This design was run with a modified .lib file in place of the original IHP SG13G2 PDK's. Gate delays, capacitances and power were changed (see the excerpt below), so these are not the results of the original IHP SG13G2. The PDK's .lef, .gds and wire RC files are unchanged.

File: config.mk
export PLATFORM = ihp-sg13g2
export DESIGN_NAME = io_port_bank
export DESIGN_NICKNAME = d
export VERILOG_FILES = /design/src/rtl/io_port_bank_pkg.sv /design/src/rtl/io_stream_fifo.sv /design/src/rtl/io_port_bank.sv
export SDC_FILE = /design/constraint.sdc
export NUM_CORES = 1
export LEC_CHECK = 0
export ABC_AREA = 1
export BUFFER_PORTS_ARGS = -buffer_cell sg13g2_buf_2
export CAP_MARGIN = 20
export CORE_MARGIN = 25
export CORE_UTILIZATION = 55
export CTS_BUF_LIST = sg13g2_buf_4 sg13g2_buf_8
export CTS_CLUSTER_DIAMETER = 60
export CTS_CLUSTER_SIZE = 4
export DETAILED_ROUTE_END_ITERATION = 8
export LIB_FILES = /design/modified/sg13g2_stdcell_typ_1p20V_25C.lib
export PLACE_DENSITY = 0.8
export SLEW_MARGIN = 20
export SYNTH_ARGS = -nofsm -noshare
export SYNTH_HDL_FRONTEND = slang
export SYNTH_SLANG_ARGS = --single-unit
File: constraint.sdc
create_clock -name clk -period 3.64 [get_ports clk]
set_clock_uncertainty 0.15 [all_clocks]
set_input_delay 0.728 -clock clk [delete_from_list [all_inputs] [get_ports clk]]
set_output_delay 0.728 -clock clk [all_outputs]
set_load 0.005 [all_outputs]
File: src/rtl/io_port_bank_pkg.sv
// Shared constants for the I/O port bank: default bus addresses and status word layout.
// Imported by the RTL and by the benches so address maps stay in one place.
package io_port_bank_pkg;

  localparam int DEF_IN_BASE   = 'h41;
  localparam int DEF_OUT_BASE  = 'h40;
  localparam int DEF_STRM_ADDR = 'h7E;
  localparam int DEF_STAT_ADDR = 'h7F;

  localparam int ST_EMPTY = 8;
  localparam int ST_FULL  = 9;
  localparam int ST_OVF   = 10;

endpackage

File: src/rtl/io_stream_fifo.sv
// Synchronous stream FIFO with valid/ready head; pushes while full are dropped
// regardless of a same-cycle pop, and the head data reads 0 whenever it is empty.
module io_stream_fifo #(
  parameter int DATA_W = 16,
  parameter int DEPTH  = 4
) (
  input  logic              clk,
  input  logic              rst_n,
  input  logic              push,
  input  logic [DATA_W-1:0] push_data,
  output logic              full,
  output logic              empty,
  input  logic              ready,
  output logic [DATA_W-1:0] head_data,
  output logic              head_valid
);

  localparam int AW = $clog2(DEPTH);

  logic [DATA_W-1:0] mem_reg [DEPTH];
  logic [AW-1:0]     wr_ptr_reg;
  logic [AW-1:0]     rd_ptr_reg;
  logic [AW:0]       count_reg;
  logic              push_ok;
  logic              pop_ok;

  assign full       = (count_reg == (AW+1)'(DEPTH));
  assign empty      = (count_reg == '0);
  assign head_valid = !empty;
  assign head_data  = empty ? '0 : mem_reg[rd_ptr_reg];

  // Full/empty decisions use the count from before this edge.
  assign push_ok = push && !full;
  assign pop_ok  = ready && !empty;

  always_ff @(posedge clk) begin
    if (push_ok) mem_reg[wr_ptr_reg] <= push_data;
  end

  always_ff @(posedge clk or negedge rst_n) begin
    if (!rst_n) begin
      wr_ptr_reg <= '0;
      rd_ptr_reg <= '0;
      count_reg  <= '0;
    end else begin
      if (push_ok) wr_ptr_reg <= wr_ptr_reg + 1'b1;
      if (pop_ok)  rd_ptr_reg <= rd_ptr_reg + 1'b1;
      case ({push_ok, pop_ok})
        2'b10:   count_reg <= count_reg + 1'b1;
        2'b01:   count_reg <= count_reg - 1'b1;
        default: count_reg <= count_reg;
      endcase
    end
  end

endmodule

File: src/rtl/io_port_bank.sv
// Memory-mapped I/O bank: synchronised inputs with change flags, latched outputs,
// a buffered output stream and a level interrupt for input change or stream overflow.
module io_port_bank
  import io_port_bank_pkg::*;
#(
  parameter int DATA_W     = 16,
  parameter int ADDR_W     = 8,
  parameter int N_IN       = 2,
  parameter int N_OUT      = 2,
  parameter int IN_BASE    = DEF_IN_BASE,
  parameter int OUT_BASE   = DEF_OUT_BASE,
  parameter int STRM_ADDR  = DEF_STRM_ADDR,
  parameter int STAT_ADDR  = DEF_STAT_ADDR,
  parameter int FIFO_DEPTH = 4
) (
  input  logic                    clk,
  input  logic                    rst_n,
  input  logic [ADDR_W-1:0]       bus_addr,
  input  logic                    bus_we,
  input  logic [DATA_W-1:0]       bus_wdata,
  input  logic                    bus_re,
  output logic [DATA_W-1:0]       bus_rdata,
  input  logic [N_IN*DATA_W-1:0]  io_in,
  output logic [N_OUT*DATA_W-1:0] io_out,
  input  logic [N_IN-1:0]         irq_mask,
  output logic [DATA_W-1:0]       strm_data,
  output logic                    strm_valid,
  input  logic                    strm_ready,
  output logic                    irq
);

  logic [N_IN*DATA_W-1:0] in_sync;
  logic [N_IN-1:0]        changed;
  logic                   stat_rd;
  logic                   push_req;
  logic                   fifo_full;
  logic                   fifo_empty;
  logic                   overflow_reg;
  logic                   irq_reg;
  logic [DATA_W-1:0]      rdata_reg;
  logic [DATA_W-1:0]      rd_mux;
  logic [DATA_W-1:0]      status;

  assign stat_rd  = bus_re && (bus_addr == ADDR_W'(STAT_ADDR));
  assign push_req = bus_we && (bus_addr == ADDR_W'(STRM_ADDR));

  for (genvar gi = 0; gi < N_IN; gi++) begin : g_in
    logic [DATA_W-1:0] sync1_reg;
    logic [DATA_W-1:0] sync2_reg;
    logic [DATA_W-1:0] shadow_reg;
    logic              changed_reg;

    always_ff @(posedge clk or negedge rst_n) begin
      if (!rst_n) begin
        sync1_reg   <= '0;
        sync2_reg   <= '0;
        shadow_reg  <= '0;
        changed_reg <= 1'b0;
      end else begin
        sync1_reg  <= io_in[gi*DATA_W +: DATA_W];
        sync2_reg  <= sync1_reg;
        shadow_reg <= sync2_reg;
        // A new change wins over a clearing status read in the same cycle.
        if (sync2_reg != shadow_reg) changed_reg <= 1'b1;
        else if (stat_rd)            changed_reg <= 1'b0;
      end
    end

    assign in_sync[gi*DATA_W +: DATA_W] = sync2_reg;
    assign changed[gi]                  = changed_reg;
  end

  for (genvar gi = 0; gi < N_OUT; gi++) begin : g_out
    logic [DATA_W-1:0] out_reg;

    always_ff @(posedge clk or negedge rst_n) begin
      if (!rst_n)
        out_reg <= '0;
      else if (bus_we && (bus_addr == ADDR_W'(OUT_BASE + 2*gi)))
        out_reg <= bus_wdata;
    end

    assign io_out[gi*DATA_W +: DATA_W] = out_reg;
  end

  io_stream_fifo #(
    .DATA_W (DATA_W),
    .DEPTH  (FIFO_DEPTH)
  ) u_fifo (
    .clk        (clk),
    .rst_n      (rst_n),
    .push       (push_req),
    .push_data  (bus_wdata),
    .full       (fifo_full),
    .empty      (fifo_empty),
    .ready      (strm_ready),
    .head_data  (strm_data),
    .head_valid (strm_valid)
  );

  always_comb begin
    status                = '0;
    status[N_IN-1:0]      = changed;
    status[ST_EMPTY]      = fifo_empty;
    status[ST_FULL]       = fifo_full;
    status[ST_OVF]        = overflow_reg;
  end

  // Reads sample the pre-edge state, so a same-cycle write is not yet visible.
  always_comb begin
    rd_mux = '0;
    for (int k = 0; k < N_IN; k++)
      if (bus_addr == ADDR_W'(IN_BASE + 2*k)) rd_mux = in_sync[k*DATA_W +: DATA_W];
    for (int k = 0; k < N_OUT; k++)
      if (bus_addr == ADDR_W'(OUT_BASE + 2*k)) rd_mux = io_out[k*DATA_W +: DATA_W];
    if (bus_addr == ADDR_W'(STAT_ADDR)) rd_mux = status;
  end

  always_ff @(posedge clk or negedge rst_n) begin
    if (!rst_n) begin
      rdata_reg    <= '0;
      overflow_reg <= 1'b0;
      irq_reg      <= 1'b0;
    end else begin
      if (bus_re) rdata_reg <= rd_mux;
      if (push_req && fifo_full) overflow_reg <= 1'b1;
      else if (stat_rd)          overflow_reg <= 1'b0;
      irq_reg <= (|(changed & irq_mask)) | overflow_reg;
    end
  end

  assign bus_rdata = rdata_reg;
  assign irq       = irq_reg;

endmodule

File: ihp-sg13g2_excerpts/config.mk
# Excerpt of ihp-sg13g2/config.mk
# The design's config.mk overrides what is set with ?=.
export DONT_USE_CELLS += \
sg13g2_lgcp_1 \
sg13g2_sighold \
sg13g2_slgcp_1 \
sg13g2_dfrbp_2
export IO_PLACER_V ?= Metal2
export IO_PLACER_H ?= Metal3
export MIN_ROUTING_LAYER    ?= Metal2
export MAX_ROUTING_LAYER    ?= Metal5
File: ihp-sg13g2_excerpts/tech.lef
# Excerpt of ihp-sg13g2/lef/sg13g2_tech.lef
LAYER Metal2
  TYPE ROUTING ;
  DIRECTION VERTICAL ;
  PITCH 0.48 ;
  WIDTH 0.20 ;
END Metal2
LAYER Metal3
  TYPE ROUTING ;
  DIRECTION HORIZONTAL ;
  PITCH 0.42 ;
  WIDTH 0.20 ;
END Metal3
LAYER Metal4
  TYPE ROUTING ;
  DIRECTION VERTICAL ;
  PITCH 0.48 ;
  WIDTH 0.20 ;
END Metal4
LAYER Metal5
  TYPE ROUTING ;
  DIRECTION HORIZONTAL ;
  PITCH 0.42 ;
  WIDTH 0.20 ;
END Metal5
# Excerpt of ihp-sg13g2/lef/sg13g2_stdcell.lef
SITE CoreSite
  CLASS CORE ;
  SIZE 0.48 BY 3.78 ;
END CoreSite
File: ihp-sg13g2_excerpts/setRC.tcl
# Excerpt of ihp-sg13g2/setRC.tcl
# kohm/um and pF/um, for estimates until the routed wires are extracted.
set_layer_rc -layer Metal2 -resistance 2.53519E-03 -capacitance 1.69121E-04
set_layer_rc -layer Metal3 -resistance 1.54329E-03 -capacitance 1.82832E-04
set_layer_rc -layer Metal4 -resistance 6.31424E-04 -capacitance 1.66454E-04
set_layer_rc -layer Metal5 -resistance 6.84051E-04 -capacitance 8.57431E-05
set_wire_rc -signal -resistance 2.07259E-03 -capacitance 1.73072E-04
set_wire_rc -clock -resistance 2.48603E-03 -capacitance 1.44812E-04
File: ihp-sg13g2_excerpts/modified/cells.lib
/* Modified .lib (not the original IHP SG13G2 values) */
/* An excerpt, not the whole library; the values are the modified ones that the flow read. Cells:
   for some kinds of gate, the type with the most instances after synthesis of the first run. Some
   cells of the worst setup path after synthesis of the first run are included. Delay tables are
   given for some arcs of that path, cut to the rows and columns near its slews and loads. Of an
   arc's conditions, only those that set its delay on the path are kept. Further tables are
   examples, with their first few index points only. Everything else is left out. */
/* /design/modified/sg13g2_stdcell_typ_1p20V_25C.lib (modified) */
library (sg13g2_stdcell_typ_1p20V_25C) {
  delay_model : table_lookup;
  capacitive_load_unit (1,pf);
  leakage_power_unit : "1pW";
  time_unit : "1ns";
  voltage_unit : "1V";
  input_threshold_pct_fall : 50;
  input_threshold_pct_rise : 50;
  nom_voltage : 1.2;
  output_threshold_pct_fall : 50;
  output_threshold_pct_rise : 50;
  slew_lower_threshold_pct_fall : 20;
  slew_lower_threshold_pct_rise : 20;
  slew_upper_threshold_pct_fall : 80;
  slew_upper_threshold_pct_rise : 80;
  power_lut_template (POWER_7x7ds1) {
    variable_1 : input_transition_time;
    variable_2 : total_output_net_capacitance;
  }
  lu_table_template (TIMING_DELAY_7x7ds1) {
    variable_1 : input_net_transition;
    variable_2 : total_output_net_capacitance;
  }
  power_lut_template (passive_POWER_7x1ds1) {
    variable_1 : input_transition_time;
  }
  cell (sg13g2_a21oi_1) {
    area : 9.072;
    cell_leakage_power : 206.059;
    pin (Y) {
      direction : "output";
      function : "!((A1*A2)+B1)";
      timing () {
        related_pin : "A1";
        timing_sense : negative_unate;
        timing_type : combinational;
        cell_rise (TIMING_DELAY_7x7ds1) {
          index_1 ("0.0186, 0.0966");
          index_2 ("0.001, 0.0234, 0.039");
          values ( \
            "0.0600451, 0.22874, 0.343982", \
            "0.0929892, 0.270287, 0.386072" \
          );
        }
      }
    }
    pin (A1) {
      direction : "input";
      capacitance : 0.00220016;
    }
    pin (A2) {
      direction : "input";
      capacitance : 0.00222613;
    }
    pin (B1) {
      direction : "input";
      capacitance : 0.00210115;
    }
  }
  cell (sg13g2_and2_1) {
    area : 9.072;
    cell_leakage_power : 297.238;
    pin (X) {
      direction : "output";
      function : "(A*B)";
      timing () {
        related_pin : "A";
        timing_sense : positive_unate;
        timing_type : combinational;
        cell_rise (TIMING_DELAY_7x7ds1) {
          index_1 ("0.0186, 0.0966");
          index_2 ("0.001, 0.0234, 0.039");
          values ( \
            "0.0550269, 0.112118, 0.148392", \
            "0.0817444, 0.139643, 0.175854" \
          );
        }
      }
    }
    pin (A) {
      direction : "input";
      capacitance : 0.00183064;
    }
    pin (B) {
      direction : "input";
      capacitance : 0.00182601;
    }
  }
  cell (sg13g2_buf_1) {
    area : 7.2576;
    cell_leakage_power : 154.444;
    pin (X) {
      direction : "output";
      function : "A";
    }
    pin (A) {
      direction : "input";
      capacitance : 0.00196915;
    }
  }
  cell (sg13g2_buf_16) {
    area : 45.36;
    pin (X) {
      direction : "output";
      function : "A";
      timing () {
        related_pin : "A";
        timing_sense : positive_unate;
        timing_type : combinational;
        cell_rise (TIMING_DELAY_7x7ds1) {
          index_1 ("0.0186, 0.0966, 0.174");
          index_2 ("0.001, 0.3744");
          values ( \
            "0.0447757, 0.103954", \
            "0.074888, 0.135021", \
            "0.0944208, 0.156166" \
          );
        }
      }
    }
    pin (A) {
      direction : "input";
      capacitance : 0.0148334;
    }
  }
  cell (sg13g2_dfrbpq_1) {
    area : 48.9888;
    cell_leakage_power : 1153.77;
    pin (Q) {
      direction : "output";
      function : "IQ";
      timing () {
        related_pin : "CLK";
        timing_sense : non_unate;
        timing_type : rising_edge;
        cell_rise (TIMING_DELAY_7x7ds1) {
          index_1 ("0.0186, 0.0966");
          index_2 ("0.001, 0.0234");
          values ( \
            "0.193827, 0.274729", \
            "0.240415, 0.32203" \
          );
        }
      }
    }
    pin (CLK) {
      direction : "input";
      capacitance : 0.0026312;
      internal_power () {
        rise_power (passive_POWER_7x1ds1) {
          index_1 ("0.0186, 0.0966, 0.174");
          values ( \
            "0.0086165, 0.00831519, 0.00833578" \
          );
        }
      }
    }
    pin (D) {
      direction : "input";
      capacitance : 0.00134864;
    }
    pin (RESET_B) {
      direction : "input";
      capacitance : 0.00483233;
    }
    ff (IQ,IQN) {
      clear : "RESET_B'";
      clocked_on : "CLK";
      next_state : "D";
    }
  }
  cell (sg13g2_inv_1) {
    area : 5.4432;
    cell_leakage_power : 98.285;
    pin (Y) {
      direction : "output";
      function : "!(A)";
    }
    pin (A) {
      direction : "input";
      capacitance : 0.00232263;
    }
  }
  cell (sg13g2_inv_4) {
    area : 10.8864;
    pin (Y) {
      direction : "output";
      function : "!(A)";
      timing () {
        related_pin : "A";
        timing_sense : negative_unate;
        timing_type : combinational;
        cell_fall (TIMING_DELAY_7x7ds1) {
          index_1 ("0.0966, 0.174, 0.3294");
          index_2 ("0.001, 0.0936, 0.156");
          values ( \
            "0.0383764, 0.141212, 0.186679", \
            "0.0479207, 0.181952, 0.23564", \
            "0.0598258, 0.242946, 0.312091" \
          );
        }
      }
    }
    pin (A) {
      direction : "input";
      capacitance : 0.00908909;
    }
  }
  cell (sg13g2_mux2_1) {
    area : 18.144;
    cell_leakage_power : 357.192;
    pin (X) {
      direction : "output";
      function : "(!S*A0)+(S*A1)";
      timing () {
        related_pin : "A0";
        timing_sense : positive_unate;
        timing_type : combinational;
        cell_rise (TIMING_DELAY_7x7ds1) {
          index_1 ("0.0186, 0.0966");
          index_2 ("0.001, 0.0234");
          values ( \
            "0.0513233, 0.0972002", \
            "0.0743939, 0.120487" \
          );
        }
      }
    }
    pin (A0) {
      direction : "input";
      capacitance : 0.00219663;
    }
    pin (A1) {
      direction : "input";
      capacitance : 0.00227884;
    }
    pin (S) {
      direction : "input";
      capacitance : 0.00398974;
    }
  }
  cell (sg13g2_nand2_1) {
    area : 7.2576;
    cell_leakage_power : 116.181;
    pin (Y) {
      direction : "output";
      function : "!(A*B)";
      internal_power () {
        related_pin : "B";
        rise_power (POWER_7x7ds1) {
          index_1 ("0.0186, 0.0966");
          index_2 ("0.001, 0.0234, 0.039");
          values ( \
            "0.00115089, 0.00123794, 0.00122338", \
            "0.00106088, 0.00115762, 0.00116069" \
          );
        }
      }
    }
    pin (A) {
      direction : "input";
      capacitance : 0.00297251;
    }
    pin (B) {
      direction : "input";
      capacitance : 0.00306746;
    }
  }
  cell (sg13g2_nand3_1) {
    area : 9.072;
    pin (Y) {
      direction : "output";
      function : "!(A*B*C)";
      timing () {
        related_pin : "B";
        timing_sense : negative_unate;
        timing_type : combinational;
        cell_fall (TIMING_DELAY_7x7ds1) {
          index_1 ("0.0186, 0.0966, 0.174");
          index_2 ("0.001, 0.0234, 0.039");
          values ( \
            "0.0634446, 0.224485, 0.335156", \
            "0.0943681, 0.265447, 0.376677", \
            "0.11476, 0.302987, 0.416158" \
          );
        }
      }
    }
    pin (A) {
      direction : "input";
      capacitance : 0.00296616;
    }
    pin (B) {
      direction : "input";
      capacitance : 0.00309977;
    }
    pin (C) {
      direction : "input";
      capacitance : 0.00306855;
    }
  }
  cell (sg13g2_nor2_1) {
    area : 7.2576;
    cell_leakage_power : 132.678;
    pin (Y) {
      direction : "output";
      function : "!(A+B)";
    }
    pin (A) {
      direction : "input";
      capacitance : 0.00282783;
    }
    pin (B) {
      direction : "input";
      capacitance : 0.00271473;
    }
  }
  cell (sg13g2_nor3_2) {
    area : 16.3296;
    pin (Y) {
      direction : "output";
      function : "!(A+B+C)";
      timing () {
        related_pin : "B";
        timing_sense : negative_unate;
        timing_type : combinational;
        cell_rise (TIMING_DELAY_7x7ds1) {
          index_1 ("0.0966, 0.174");
          index_2 ("0.001, 0.0468, 0.078");
          values ( \
            "0.0892436, 0.298488, 0.43628", \
            "0.103805, 0.324675, 0.46273" \
          );
        }
      }
    }
    pin (A) {
      direction : "input";
      capacitance : 0.00535651;
    }
    pin (B) {
      direction : "input";
      capacitance : 0.00534917;
    }
    pin (C) {
      direction : "input";
      capacitance : 0.00518182;
    }
  }
  cell (sg13g2_o21ai_1) {
    area : 9.072;
    cell_leakage_power : 179.829;
    pin (Y) {
      direction : "output";
      function : "!((A1+A2)*B1)";
      timing () {
        related_pin : "B1";
        timing_sense : negative_unate;
        timing_type : combinational;
        when : "(!A1 * A2)";
        cell_rise (TIMING_DELAY_7x7ds1) {
          index_1 ("0.0186, 0.0966");
          index_2 ("0.001, 0.0234, 0.039");
          values ( \
            "0.0304051, 0.120481, 0.181135", \
            "0.0579907, 0.170817, 0.23279" \
          );
        }
      }
      internal_power () {
        related_pin : "B1";
        rise_power (POWER_7x7ds1) {
          index_1 ("0.0186, 0.0966");
          index_2 ("0.001, 0.0234");
          values ( \
            "0.00103568, 0.00134975", \
            "0.000941892, 0.00120541" \
          );
        }
      }
    }
    pin (A1) {
      direction : "input";
      capacitance : 0.00236009;
    }
    pin (A2) {
      direction : "input";
      capacitance : 0.00233842;
    }
    pin (B1) {
      direction : "input";
      capacitance : 0.00224674;
    }
  }
  cell (sg13g2_or2_1) {
    area : 9.072;
    cell_leakage_power : 222.896;
    pin (X) {
      direction : "output";
      function : "(A+B)";
      timing () {
        related_pin : "A";
        timing_sense : positive_unate;
        timing_type : combinational;
        cell_rise (TIMING_DELAY_7x7ds1) {
          index_1 ("0.0186, 0.0966");
          index_2 ("0.001, 0.0234, 0.039");
          values ( \
            "0.052421, 0.113777, 0.15417", \
            "0.0869833, 0.148826, 0.189268" \
          );
        }
      }
    }
    pin (A) {
      direction : "input";
      capacitance : 0.0021725;
    }
    pin (B) {
      direction : "input";
      capacitance : 0.00202147;
    }
  }
  cell (sg13g2_tiehi) {
    area : 7.2576;
    cell_leakage_power : 131.229;
    pin (L_HI) {
      direction : "output";
      function : "1";
    }
  }
  cell (sg13g2_xor2_1) {
    area : 14.5152;
    cell_leakage_power : 404.749;
    pin (X) {
      direction : "output";
      function : "(A^B)";
      timing () {
        related_pin : "A";
        timing_sense : non_unate;
        timing_type : combinational;
        cell_rise (TIMING_DELAY_7x7ds1) {
          index_1 ("0.0186, 0.0966, 0.174");
          index_2 ("0.001, 0.0234, 0.039");
          values ( \
            "0.0581389, 0.18876, 0.278223", \
            "0.0864662, 0.221529, 0.311283", \
            "0.103801, 0.249114, 0.339619" \
          );
        }
      }
    }
    pin (A) {
      direction : "input";
      capacitance : 0.00465367;
    }
    pin (B) {
      direction : "input";
      capacitance : 0.00415984;
    }
  }
}
# results with the modified .lib
Word level (Yosys, flattened, before mapping)
Memories as Yosys holds them, arrays and structs flattened.
Index checks and enable logic that the tools add are counted.
{"block": "classes", "add_sub_neg": 4, "n_eq_ne": 11, "muxes": 13, "bitwise": 2, "reduce_logical": 15}
{"operator": "$mux W16", "count": 6}
{"operator": "$eq A8 B7 Y1 const B", "count": 6}
{"operator": "$ne A16 B16 Y1", "count": 2}
{"operator": "$reduce_bool A2 Y1", "count": 4}
{"operator": "$logic_and A1 B1 Y1", "count": 7}
{"operator": "$mux W1", "count": 6}
{"operator": "$pmux W3 S2", "count": 1}
{"operator": "$add A2 B1 Y2 const B", "count": 2}
{"operator": "$add A3 B1 Y3 const B", "count": 1}
{"operator": "$eq A3 B3 Y1 const B", "count": 1}
{"operator": "$logic_not A3 Y1", "count": 1}
{"operator": "$sub A3 B1 Y3 const B", "count": 1}
{"operator": "$and A2 B2 Y2", "count": 1}
{"operator": "$eq A2 B1 Y1 const B", "count": 1}
{"operator": "$eq A2 B2 Y1 const B", "count": 1}
{"operator": "$logic_not A1 Y1", "count": 2}
{"operator": "$reduce_or A2 Y1", "count": 1}
{"operator": "$or A1 B1 Y1", "count": 1}
{"block": "word_totals", "register_bits": 155, "ram_bits": 64, "inputBits": 63, "output_inout_bits": 66, "wordCells": 62, "memories": 1}
{"name": "u_fifo.mem_reg", "words": 4, "width": 16, "rd": 1, "rd_clocked_by_memory_dff": 0, "write_ports": 1, "line_no": "io_stream_fifo.sv:20", "rtl": "logic [DATA_W-1:0] mem_reg [DEPTH];"}

Longest topological paths before layout
Gate-level depths: netlist of the first run.
{"block": "logic_depth", "word_depth": 6, "ltp_mapped": 10, "ltp_nobuf": 10}

Modules after synthesis
Synthesis of the first run repeated with hierarchy kept, for this count alone.
{"block": "unflattened", "hier_cells": 952, "hier_area_um2": 16990.9}
{"module": "io_port_bank", "n_inst": 1, "cells_each": 548, "area_per_inst_um2": 10797.2, "seq_area_each_um2": 7250.3}
{"module": "io_stream_fifo", "n_inst": 1, "cells_each": 404, "area_per_inst_um2": 6193.8, "seq_area_each_um2": 3478.2}

Worst setup path after synthesis of the first run
OpenSTA, ideal clock, no wires.
{"block": "synth_timing", "path_type": "in2reg", "from": "in bus_addr[1]", "to": "mem u_fifo.mem_reg[2][2]", "setup_time_ps": 159, "t_arrival_ps": 1598, "setup_slack_ps": 1732, "stages": 8, "cell_sequence": "buf_16 nand3_1 nor3_2 inv_4 nor3_2 buf_8 nand2_2 o21ai_1"}
{"block": "synth_via", "elab_chain_cells": 5}
{"element": "start, declared", "line_no": "io_port_bank.sv:18", "rtl": "input logic [ADDR_W-1:0] bus_addr,"}
{"element": "$eq A8 B7 Y1", "line_no": "io_port_bank.sv:45", "rtl": "assign push_req = bus_we && (bus_addr == ADDR_W'(STRM_ADDR));"}
{"element": "$logic_and A1 B1 Y1", "line_no": "io_port_bank.sv:45"}
{"element": "$logic_and A1 B1 Y1", "line_no": "io_stream_fifo.sv:33", "rtl": "assign push_ok = push && !full;"}
{"element": "$mux W1", "line_no": "io_stream_fifo.sv:37", "rtl": "if (push_ok) mem_reg[wr_ptr_reg] <= push_data;"}
{"element": "$mux W1 (not written as such)", "line_no": "io_stream_fifo.sv:37"}
{"element": "end, declared", "line_no": "io_stream_fifo.sv:20"}
No other way between the ends.

Worst setup path in the final report of the first run
{"block": "layout_timing", "from": "in bus_addr[2]", "to": "mem u_fifo.mem_reg[3][8]"}
The elaborated chain is that of the path after synthesis.

The excerpt's cells in the synthesized netlist of the first run
{"lib_cell": "dfrbpq_1", "count": 219, "area_um2": 10728.5}
{"lib_cell": "nand2_1", "count": 158, "area_um2": 1146.7}
{"lib_cell": "o21ai_1", "count": 114, "area_um2": 1034.2}
{"lib_cell": "inv_1", "count": 61, "area_um2": 332.0}
{"lib_cell": "nor2_1", "count": 58, "area_um2": 420.9}
{"lib_cell": "a21oi_1", "count": 33, "area_um2": 299.4}
{"lib_cell": "buf_1", "count": 31, "area_um2": 225.0}
{"lib_cell": "xor2_1", "count": 27, "area_um2": 391.9}
{"lib_cell": "and2_1", "count": 18, "area_um2": 163.3}
{"lib_cell": "mux2_1", "count": 11, "area_um2": 199.6}
{"lib_cell": "nand3_1", "count": 11, "area_um2": 99.8}
{"lib_cell": "nor3_2", "count": 3, "area_um2": 49.0}
{"lib_cell": "buf_16", "count": 1, "area_um2": 45.4}
{"lib_cell": "inv_4", "count": 1, "area_um2": 10.9}
{"lib_cell": "or2_1", "count": 1, "area_um2": 9.1}
{"lib_cell": "tiehi", "count": 1, "area_um2": 7.3}
{"lib_cell": "types not in the excerpt (16)", "count": 107, "area_um2": 1178.8}
{"lib_cell": "total", "count": 855, "area_um2": 16341.7}

Cell delays on the worst setup path before layout of the first run
OpenSTA, ideal clock, no wires.
{"block": "synth_path_start", "path_type": "in2reg", "input_arrival_ns": 0.7280}
{"lib_cell": "buf_16", "pins": "A to X", "edges": "rise to rise", "in_slew_ns": 0.0000, "fanout": 6, "load_pF": 0.0178, "arc_delay_ns": 0.0402, "t_out_ns": 0.7682}
{"lib_cell": "nand3_1", "pins": "B to Y", "edges": "rise to fall", "in_slew_ns": 0.0141, "fanout": 2, "load_pF": 0.0082, "arc_delay_ns": 0.1130, "t_out_ns": 0.8813}
{"lib_cell": "nor3_2", "pins": "B to Y", "edges": "fall to rise", "in_slew_ns": 0.1073, "fanout": 8, "load_pF": 0.0347, "arc_delay_ns": 0.2465, "t_out_ns": 1.1278}
{"lib_cell": "inv_4", "pins": "A to Y", "edges": "rise to fall", "in_slew_ns": 0.2513, "fanout": 2, "load_pF": 0.0100, "arc_delay_ns": 0.0693, "t_out_ns": 1.1971}
{"lib_cell": "nor3_2", "pins": "C to Y", "edges": "fall to rise", "in_slew_ns": 0.0544, "fanout": 6, "load_pF": 0.0318, "arc_delay_ns": 0.1981, "t_out_ns": 1.3952}
{"lib_cell": "buf_8", "pins": "A to X", "edges": "rise to rise", "in_slew_ns": 0.2324, "fanout": 10, "load_pF": 0.0586, "arc_delay_ns": 0.1245, "t_out_ns": 1.5197}
{"lib_cell": "nand2_2", "pins": "A to Y", "edges": "rise to fall", "in_slew_ns": 0.0404, "fanout": 1, "load_pF": 0.0022, "arc_delay_ns": 0.0433, "t_out_ns": 1.5630}
{"lib_cell": "o21ai_1", "pins": "B1 to Y", "edges": "fall to rise", "in_slew_ns": 0.0284, "fanout": 1, "load_pF": 0.0013, "arc_delay_ns": 0.0353, "t_out_ns": 1.5983}
{"block": "synth_capture", "t_arrival_ns": 1.5983, "required_ns": 3.3306, "setup_slack_ns": 1.7323}

# results with the modified .lib
==> results of run 1 <==
==> report_power, final <==
group	total, mW	internal, mW	switching, mW
registers	2.64	2.59	0.0457
logic	0.581	0.223	0.358
clock network	1.90	1.25	0.646
==> logic make-up after synthesis <==
family,after synthesis
compound gates,164
xor+xnor,37
buf+inv,105
flops,219
mux,11
other cells,1
simple gates,318
==> layer usage <==
metal	vias up	global-route usage, %	wire length [µm]
Metal5	-	0	0
Metal4	0	0	708
Metal3	126	12.6	13100
Metal2	2872	22.0	17000
Metal1	3460	-	-
==> stage by stage <==
step / cell area [µm²] / power [mW] / hold WS [ps] / utilization (%) / setup slack, ps
final: 19700 / 5.12 / 86.1 / 67.3 / 1390
after global placement: 18100 / 3.22 / 79.4 / 62.1 / 1290
after global routing: 19700 / 5.33 / 87.3 / 67.3 / 1190
after CTS: 19700 / 5.15 / 85.8 / 67.3 / 1380
after detailed placement: 18100 / 3.23 / 79.6 / 62.1 / 1210
after floorplan: 16800 / 2.93 / 78.8 / - / 1730
==> cell usage in the layout (no fill, tap or decap), drive strengths merged, types with 11 or more instances in the layout <==
master | Yosys | routed
inv | 64 | 65
nand2 | 176 | 176
buf | 41 | 272
a22oi | 16 | 16
nor2b | 21 | 21
and2 | 18 | 18
nor2 | 60 | 60
nand2b | 16 | 16
dfrbpq | 219 | 219
nand3 | 11 | 11
xor2 | 27 | 27
mux2 | 11 | 11
tiehi | 1 | 64
o21ai | 114 | 114
a21oi | 33 | 33
==> final timing paths <==
kind                                                       from                          endpoint  slack [ps]  cells past startpoint
worst max-delay path                                bus_addr[2]    u_fifo.mem_reg[3][8]$_DFFE_PP_        1390                     11
worst max register to register  u_fifo.count_reg[0]$_DFFE_PN0P_    u_fifo.mem_reg[3][8]$_DFFE_PP_        1770                     10
min in group asynchronous                                 rst_n    g_in[1].sync1_reg[1]$_DFF_PN0_         630                      1
max in group asynchronous                                 rst_n  g_out[1].out_reg[12]$_DFFE_PN0P_        1950                      5
worst min-delay path             g_in[0].sync1_reg[6]$_DFF_PN0_    g_in[0].sync2_reg[6]$_DFF_PN0_          90                      0
worst min register to register   g_in[0].sync1_reg[6]$_DFF_PN0_    g_in[0].sync2_reg[6]$_DFF_PN0_          90                      0
==> final cells by class <==
type	count	area (µm²)	share of cell area (%)
Multi-Input combinational cell	530	4830	24.5
Clock inverter	1	5.44	0.0277
Inverter	64	385	1.95
Clock buffer	65	1530	7.79
Sequential cell	219	10700	54.5
Tie cell	64	464	2.36
Timing Repair Buffer	207	1730	8.82
==> key figures, run 1 <==
Floorplanning
  • Die ar.: around 50000 µm²
  • Initial Util: 55.9%
  • Row count: 45
  • Die Width: 222 µm
  • Core region area: 29200 µm²
  • Die height: about 220 µm
  • Number of well taps: 0
  • IO Pins: 129

Global route
  • Antenna violations before repair: 0
  • First-pass GRT wire length: roughly 47000 µm
  • Total grt overflow: 0
  • Vias in the first global route: 6696
  • Total track usage: about 8.4%
  • Largest net degree at the start of global routing: 9

STA
  • Fin. Hold Viols: 0
  • Max Clk Rate: about 440 MHz
  • Rel. slew slack: between 80% and 90%
  • Pins over their fanout limit: 0
  • Setup TNS: 0 ps
  • Min cycle time layout: approximately 2200 ps
  • Final Setup Violations: 0
  • Fin crit share: about three fifths
  • RSZ-0062 raised after global routing: false
  • Worst-Margin Slew: approximately 320 ps
  • Slew Limit Fails: 0

Routing
  • WL/cell: ~27 µm
  • Total iterations of the first detailed-routing run: 4
  • Antenna Nets Post-Route: 0
  • Via density: 5.62
  • Total number of vias: between 6k and 7k
  • Drc violations: 0
  • Initial DRC Count: 300
  • Routed wire length: slightly above 30000 µm

Flow run
  • Max-Cap Viols: 0

Logic synthesis
  • Yosys warnings: 1
  • Top FF cell, synth: dfrbpq_1
  • Syn_area_per_cell: between 15 and 20 µm²
  • Commonest cells in the netlist: 219 x dfrbpq_1, 158 x nand2_1, 114 x o21ai_1
  • Synthesized area: 16300 µm²
  • Number of distinct library cells after synthesis: 32
  • Synth area leaders: dfrbpq_1 66%, nand2_1 7.0%, o21ai_1 6.3%
  • Largest family of logic cells by synthesized area: simple AND/OR/NAND/NOR gates
  • Simple-gate share of the synthesized area: approximately 16%
  • XOR/XNOR share of the synthesized area: between 3 and 4%
  • Synth top area share: about two thirds
  • Compound-gate portion of the synthesized area: under 10%
  • Post-synth top area cell: dfrbpq_1
  • Cells after Synth: between 800 and 900
  • Register area share after synthesis: 65.7%
  • Most common cell in the netlist: dfrbpq_1
  • Register bit count reported by yosys: 219
  • Mux contribution to synthesized area: under 10%

Setup path
  • Crit path required time: ~3500 ps
  • Worst setup SP type: input port
  • CP cell instances: buf_2, nand2_2, nor2_1, nand2_2, nor3_2, nand3_1, buf_1, buf_1, buf_1, buf_1, o21ai_1
  • CP dominant cell by count: buf_1
  • Critical path's top delay family: simple AND/OR/NAND/NOR gates
  • Crit-path slowest cell: nand3_1
  • Slowest cell delay on critical path: approximately 330 ps
  • CP Max Fanout: 8
  • Worst setup path category: in -> reg
  • Setup crit end kind: flip-flop
  • CP bufs+invs: 5
  • Critical path arrival: 2140 ps

Layout
  • Layout fillers: 1323
  • Layout Nets: 1213
  • Area grow syn2layout: 20.4%
  • Fin cells: roughly 1.2k
  • N_diodes: 0
  • Share of layout cells above drive strength 1: between 10% and 20%
  • Max FFs per register: 64

CTS
  • Clk slew on worst S/H paths: 20 ps
  • Hold Buf Count CTS: 0
  • # resized after CTS: 0
  • Worst skew pair latency: roughly 210 ps
  • Cts bufs inserted: 64
  • Setup repair bufs after CTS: 0
  • Clock Sinks: ~220
  • Clk Tree Root Cell: buf_8
  • Longest Clk Path Bufs: 3
  • TritonCTS clock tree: done
  • H-tree Lvls: 3

Pwr
  • Lkg Pwr: ~1600 nW
  • VDD IR-drop max: between 3000 and 4000 µV
  • Power density cells: between 200 and 300 nW/µm²

Place
  • GP Congestion: about 0.5
  • Final HPWL DP: around 24000 µm
  • PortBufs: 128
  • Placed cells: between 1k and 1.5k

Run status
  • Status: finished, final reports clean

Worst hold path
  • Hold Path Class: reg -> reg
Note: power is estimated with default switching activity, not from simulation.
==> run 2, diff against run 1 <==
--- a/config.mk
+++ b/config.mk
@@ -9,13 +9,13 @@
 export BUFFER_PORTS_ARGS = -buffer_cell sg13g2_buf_2
 export CAP_MARGIN = 20
 export CORE_MARGIN = 25
-export CORE_UTILIZATION = 55
+export CORE_UTILIZATION = 52
 export CTS_BUF_LIST = sg13g2_buf_4 sg13g2_buf_8
 export CTS_CLUSTER_DIAMETER = 60
 export CTS_CLUSTER_SIZE = 4
 export DETAILED_ROUTE_END_ITERATION = 8
 export LIB_FILES = /design/modified/sg13g2_stdcell_typ_1p20V_25C.lib
-export PLACE_DENSITY = 0.8
+export PLACE_DENSITY = 0.79
 export SLEW_MARGIN = 20
 export SYNTH_ARGS = -nofsm -noshare
 export SYNTH_HDL_FRONTEND = slang
==> constraint.sdc (replaced) <==
create_clock -name clk -period 1.9 [get_ports clk]
set_clock_uncertainty 0.15 [all_clocks]
set_input_delay 0.38 -clock clk [delete_from_list [all_inputs] [get_ports clk]]
set_output_delay 0.38 -clock clk [all_outputs]
set_load 0.005 [all_outputs]
# results with the modified .lib
==> run 2 against run 1 <==
  * Sequential power is 92% higher
  * Worst setup slack got worse by 1200 ps
  * Sequential share of layout area fell by 0.42 points
  * Sequential cell count unchanged
  * Non-clock buffer count increased by 17
  * Critical path depth shrank 5
  * Core utilization decreased by 2.8 points
  * Routed wire length grew 4.9%
  * First-iteration DRC count rose by 34%
  * Clock power increased by 94%
  * Critical path type is now reg -> out
  * Largest power group unchanged
==> key figures, run 2 (synthesis results as in run 1) <==
CTS
  • Longest Clk Path Bufs: 3
  • H-tree Lvls: 3
  • TritonCTS clock tree: done
  • Worst skew pair latency: roughly 210 ps
  • Clock Sinks: 219
  • Hold Buf Count CTS: 0
  • Setup repair bufs after CTS: 0
  • # resized after CTS: 0
  • Clk Tree Root Cell: buf_8
  • Clk slew on worst S/H paths: approximately 20 ps
  • Cts bufs inserted: 65

Setup path
  • Worst Reg-to-Reg Cells: 10
  • CP bufs+invs: 3
  • CP Max Fanout: 8
  • Setup crit end kind: output pin
  • Crit path required time: between 1000 and 1500 ps
  • Worst setup path start: u_fifo.count_reg[0]$_DFFE_PN0P_
  • Worst setup path category: reg -> out
  • Slowest cell delay on critical path: 230 ps
  • Critical path's top delay family: buffers and inverters
  • Critical path arrival: 1180 ps
  • Crit-path slowest cell: dfrbpq_1
  • CP cell instances: nor2_1, nand2_1, inv_1, buf_1, nor2_1, buf_2
  • Worst setup SP type: flip-flop
  • Worst reg2reg startpoint: u_fifo.count_reg[0]$_DFFE_PN0P_
  • CP dominant cell by count: nor2_1
  • Reg2Reg Setup Slack: about 370 ps
  • R2r endpoint: u_fifo.mem_reg[0][2]$_DFFE_PP_

Global route
  • Largest net degree at the start of global routing: 9
  • Antenna violations before repair: 0
  • First-pass GRT wire length: a little under 50000 µm
  • Total grt overflow: 0
  • Vias in the first global route: between 6k and 7k
  • Total track usage: 8.29%

Layout
  • Most frequent cells in the layout: 219 x dfrbpq_1, 158 x nand2_1, 136 x buf_2
  • N_diodes: 0
  • Most common cell after layout, fill and taps aside: dfrbpq_1
  • Layout Nets: approximately 1.2k
  • Fin area: slightly below 20000 µm²
  • Fin cells: roughly 1.2k
  • Area grow syn2layout: 21.3%
  • Max FFs per register: 64
  • Share of layout cells above drive strength 1: slightly below 20%

Pwr
  • P_sw: 2.05 mW
  • Combinational power share: 11.4%
  • Final Power: between 9 and 10 mW
  • Net Sw Frac: around a fifth
  • Clock share of power: 37.4%
  • Sequential Power Share: between 50% and 60%
  • VDD IR-drop max: 21500 µV
  • Power density cells: ~500 nW/µm²
  • Lkg Pwr: approximately 1700 nW
  • Internal power: slightly below 8 mW

STA
  • Max Clk Rate: a little under 600 MHz
  • Min cycle time layout: approximately 1700 ps
  • Pins over their fanout limit: 0
  • Final Setup Violations: 0
  • Setup TNS: 0 ps
  • Fin crit share: 90.0%
  • RSZ-0062 raised after global routing: false
  • Slew Limit Fails: 0
  • Fin. Hold Viols: 0
  • Worst Hold Slack: 86.3 ps
  • Rel. slew slack: between 80% and 90%
  • Worst-Margin Slew: around 280 ps

Routing
  • Total number of vias: approximately 6.6k
  • Routed Metal2 length: between 15000 and 20000 µm
  • Total iterations of the first detailed-routing run: 7
  • Via density: ~5.6
  • Wire length on Metal3: 14100 µm
  • Initial DRC Count: around 400
  • Drc violations: 0
  • WL/cell: approximately 28 µm
  • DR WL Metal4: between 700 and 800 µm
  • Routed wire length: 32300 µm
  • Antenna Nets Post-Route: 0

Floorplanning
  • Row count: 46
  • IO Pins: approximately 130
  • Die height: 227 µm
  • Initial Util: between 50% and 60%
  • Die ar.: 51700 µm²
  • Number of well taps: 0
  • Die Width: 227 µm
  • Core region area: 30700 µm²

Place
  • Placed cells: roughly 1.1k
  • Dpl cell area: about 18000 µm²
  • Final HPWL DP: between 20000 and 25000 µm
  • PortBufs: roughly 130
  • GP Congestion: about 0.54

Worst hold path
  • WHS Path Cells: 0
  • Min-Delay Endpoint: g_in[0].sync2_reg[1]$_DFF_PN0_
  • Min-delay src: g_in[0].sync1_reg[1]$_DFF_PN0_
  • Hold Path Class: reg -> reg

Run status
  • Status: finished, final reports clean

Flow run
  • Max-Cap Viols: 0
## run 2: layer usage
metal | vias to the layer above | global-route usage, % | part of all wire, %
Metal4 | 0 | 0.221 | 2.4
Metal1 | 3501 | - | -
Metal3 | 125 | 13.0 | 44
Metal5 | - | 0 | 0
Metal2 | 2945 | 20.8 | 54
## run 2: power by group through the flow
stage          clock network, mW  logic (mW)  registers, mW
2_1_floorplan                  0       0.564           5.04
5_1_grt                     3.91        1.29           5.07
6_report                    3.69        1.12           5.06
3_5_place_dp                   0        1.13           5.08
3_3_place_gp                   0        1.10           5.08
4_1_cts                     3.72        1.14           5.06
## run 2: stage by stage
stage,utilization (%),setup WS (ps)
detailed placement,59.5,152
global route,64.6,26.7
floorplan,-,340
global placement,59.5,156
finish,64.6,190
CTS,64.6,119
## run 2: cell type report
cell class                 instances  area, µm²
clock buffer                      65       1530
clock inverter                     3       20.0
fill                            1469      10900
inverter                          64        385
multi-input combinational        530       4830
sequential                       219      10700
tie                               64        464
timing repair buffer             224       1870
## run 2: worst max path at each step
stage	end	slack, ps	depth (start not counted)
after global placement	u_fifo.mem_reg[0][10]$_DFFE_PP_	160	11
after detailed placement	u_fifo.mem_reg[0][8]$_DFFE_PP_	150	11
final	strm_data[11]	190	6
after CTS	strm_data[13]	120	7
after global routing	strm_data[13]	30	7
after floorplan	u_fifo.mem_reg[2][2]$_DFFE_PP_	340	8
==> run 3, diff against run 2 <==
--- a/config.mk
+++ b/config.mk
@@ -5,7 +5,7 @@
 export SDC_FILE = /design/constraint.sdc
 export NUM_CORES = 1
 export LEC_CHECK = 0
-export ABC_AREA = 1
+export ABC_AREA = 0
 export BUFFER_PORTS_ARGS = -buffer_cell sg13g2_buf_2
 export CAP_MARGIN = 20
 export CORE_MARGIN = 25
# results with the modified .lib
==> run 3 against run 2 <==
  * Sequential power about the same
  * Combinational power down 41%
  * Core utilization up 0.36 points
  * Register-to-register slack better by 60 ps
  * Global-route usage down 0.55 points
  * Clock power down 2%
  * First-iteration DRC count down 38%
  * Largest cell class unchanged
==> key figures, run 3 <==
CTS
  • Clk Tree Root Cell: buf_8
  • Setup repair bufs after CTS: 0
  • Cts bufs inserted: 64
  • Clock Sinks: between 200 and 250
  • TritonCTS clock tree: done
  • Worst skew pair latency: 210 ps
  • H-tree Lvls: 3
  • Longest Clk Path Bufs: 3
  • Clk slew on worst S/H paths: ~20 ps
  • # resized after CTS: 0
  • Hold Buf Count CTS: 0

Routing
  • Total number of vias: between 5k and 6k
  • Initial DRC Count: between 200 and 300
  • WL/cell: roughly 34 µm
  • Via density: 6.14
  • Drc violations: 0
  • Routed wire length: about 30000 µm
  • Antenna Nets Post-Route: 0
  • Total iterations of the first detailed-routing run: 4

Logic synthesis
  • Synthesized area: around 16000 µm²
  • Register bit count reported by yosys: about 220
  • Post-synth top area cell: dfrbpq_1
  • Cells after Synth: a little under 600
  • Yosys warnings: 1
  • Register area share after synthesis: approximately 68%
  • Syn_area_per_cell: between 20 and 30 µm²
  • Commonest cells in the netlist: 219 x dfrbpq_1, 106 x mux2_1, 32 x xor2_1
  • Synth top area share: between 60 and 70%
  • Synth area leaders: dfrbpq_1 68%, mux2_1 12%, mux4_1 3.8%
  • Top FF cell, synth: dfrbpq_1
  • Number of distinct library cells after synthesis: 35
  • Most common cell in the netlist: dfrbpq_1

Flow run
  • Max-Cap Viols: 0

Floorplanning
  • Die ar.: a little over 50000 µm²
  • Initial Util: between 50% and 60%
  • Die height: 225 µm
  • Row count: 45
  • Die Width: approximately 220 µm
  • Core region area: between 20000 and 30000 µm²
  • IO Pins: between 100 and 150
  • Number of well taps: 0

STA
  • Setup TNS: 0 ps
  • Fin. Hold Viols: 0
  • Rel. slew slack: roughly 87%
  • Pins over their fanout limit: 0
  • Worst-Margin Slew: around 320 ps
  • Final Setup Violations: 0
  • Max Clk Rate: roughly 630 MHz
  • Slew Limit Fails: 0
  • RSZ-0062 raised after global routing: false
  • Min cycle time layout: approximately 1600 ps
  • Fin crit share: between 80 and 90%

Global route
  • Total track usage: 7.74%
  • Vias in the first global route: 5813
  • Total grt overflow: 0
  • Antenna violations before repair: 0
  • Largest net degree at the start of global routing: 9
  • First-pass GRT wire length: ~45000 µm

Layout
  • N_diodes: 0
  • Fin cells: 869
  • Most frequent cells in the layout: 219 x dfrbpq_1, 134 x buf_2, 106 x mux2_1
  • Layout Nets: ~930
  • Max FFs per register: 64
  • Share of layout cells above drive strength 1: 24.3%
  • Area grow syn2layout: 21.0%
  • Most common cell after layout, fill and taps aside: dfrbpq_1

Setup path
  • Worst setup path category: in -> reg
  • CP cell instances: buf_2, nor2b_1, nand2_2, nor3_1, buf_1, a21o_1
  • CP Max Fanout: 7
  • Worst setup SP type: input port
  • Crit path required time: 1800 ps
  • Critical path arrival: between 1000 and 1500 ps
  • Slowest cell delay on critical path: ~290 ps
  • Crit-path slowest cell: nor2b_1
  • Worst reg2reg startpoint: u_fifo.count_reg[0]$_DFFE_PN0P_
  • Setup crit end kind: flip-flop
  • Worst setup path start: bus_addr[6]

Pwr
  • Lkg Pwr: 1710 nW
  • VDD IR-drop max: 7340 µV
  • Power density cells: between 400 and 500 nW/µm²
  • Final Power: between 9 and 10 mW

Run status
  • Status: finished, final reports clean

Place
  • Placed cells: 803
  • PortBufs: 128
  • GP Congestion: between 0.5 and 0.6
  • Final HPWL DP: ~23000 µm

Worst hold path
  • Hold Path Class: reg -> reg
  • Min-delay src: g_in[0].sync1_reg[2]$_DFF_PN0_
run 3: cell types whose count changed in the layout (fill, tap and decap cells not counted), moves of 16 or more:
cell,change
nand2_1,-153
mux2_1,+95
o21ai_1,-91
nor2_1,-53
inv_1,-51
a21oi_1,-32
buf_1,-28
a21o_1,+18
nor2b_1,-18
nand2_2,-17
mux4_1,+16
run 3: worst paths after layout:
| kind | end | slack, ps | depth (start not counted) |
|---|---|---|---|
| worst max register to register | u_fifo.mem_reg[3][13]$_DFFE_PP_ | 430 | 6 |
| worst min-delay path | g_in[0].sync2_reg[2]$_DFF_PN0_ | 80 | 0 |
| max in group asynchronous | g_in[0].shadow_reg[0]$_DFF_PN0_ | 780 | 4 |
| min in group asynchronous | overflow_reg$_DFFE_PN0P_ | 370 | 2 |
| worst min register to register | g_in[0].sync2_reg[2]$_DFF_PN0_ | 80 | 0 |
| worst max-delay path | bus_rdata[12]$_DFFE_PN0P_ | 320 | 6 |
run 3: kinds of logic (layout without fill, tap and decap cells):
| group | count (synthesis) | count (layout) | share of synthesized area [%] |
|---|---|---|---|
| and+or+nand+nor | 89 | 89 | 5.62 |
| buffers and inverters | 43 | 270 | 2.33 |
| other | 1 | 64 | 0.0458 |
| AOI/OAI and AO/OA | 62 | 62 | 4.22 |
| xor gates and xnor gates | 37 | 37 | 3.39 |
| muxes | 128 | 128 | 16.7 |
| DFF | 219 | 219 | 67.7 |
run 3: cell type report:
| type | count | area, µm² |
|---|---|---|
| multi-input cells | 316 | 4750 |
| fillers | 1267 | 10400 |
| flip-flops and latches | 219 | 10700 |
| repair buffers | 194 | 1650 |
| clock buffers | 65 | 1530 |
| clock inverters | 1 | 5.44 |
| tie cells | 64 | 464 |
| inverters | 10 | 54.4 |
run 3: worst max-delay path: cells and delay by family:
family	cells	cell delay, ps
AND/OR/NAND/NOR	3	730
buffers and inverters	2	200
AO/OA/AOI/OAI	1	160
run 3: through the flow:
stage | utilization [%] | instance area [µm²] | hold WS (ps) | setup WS [ps]
after global placement | 59.7 | 17600 | 79.3 | 157
after global routing | 64.9 | 19200 | 75.8 | 249
after CTS | 64.9 | 19200 | 85.2 | 311
after detailed placement | 59.7 | 17600 | 79.6 | 99.5
after floorplan | - | 16300 | 78.8 | 308
final | 64.9 | 19200 | 84.7 | 325
run 3: routing by layer:
| metal | vias to the layer above | routed length (µm) | track usage [%] |
|---|---|---|---|
| Metal1 | 2776 | - | - |
| Metal2 | 2473 | 16400 | 20.1 |
| Metal3 | 84 | 12500 | 11.6 |
| Metal4 | 4 | 820 | 0.197 |
| Metal5 | - | 18 | 0 |
run 3: report_power, final:
group          internal [mW]  total (mW)  switching [mW]
Sequential              4.98        5.07          0.0877
Clock                   2.40        3.63            1.23
Combinational          0.377       0.665           0.288
Total                   7.76        9.37            1.60
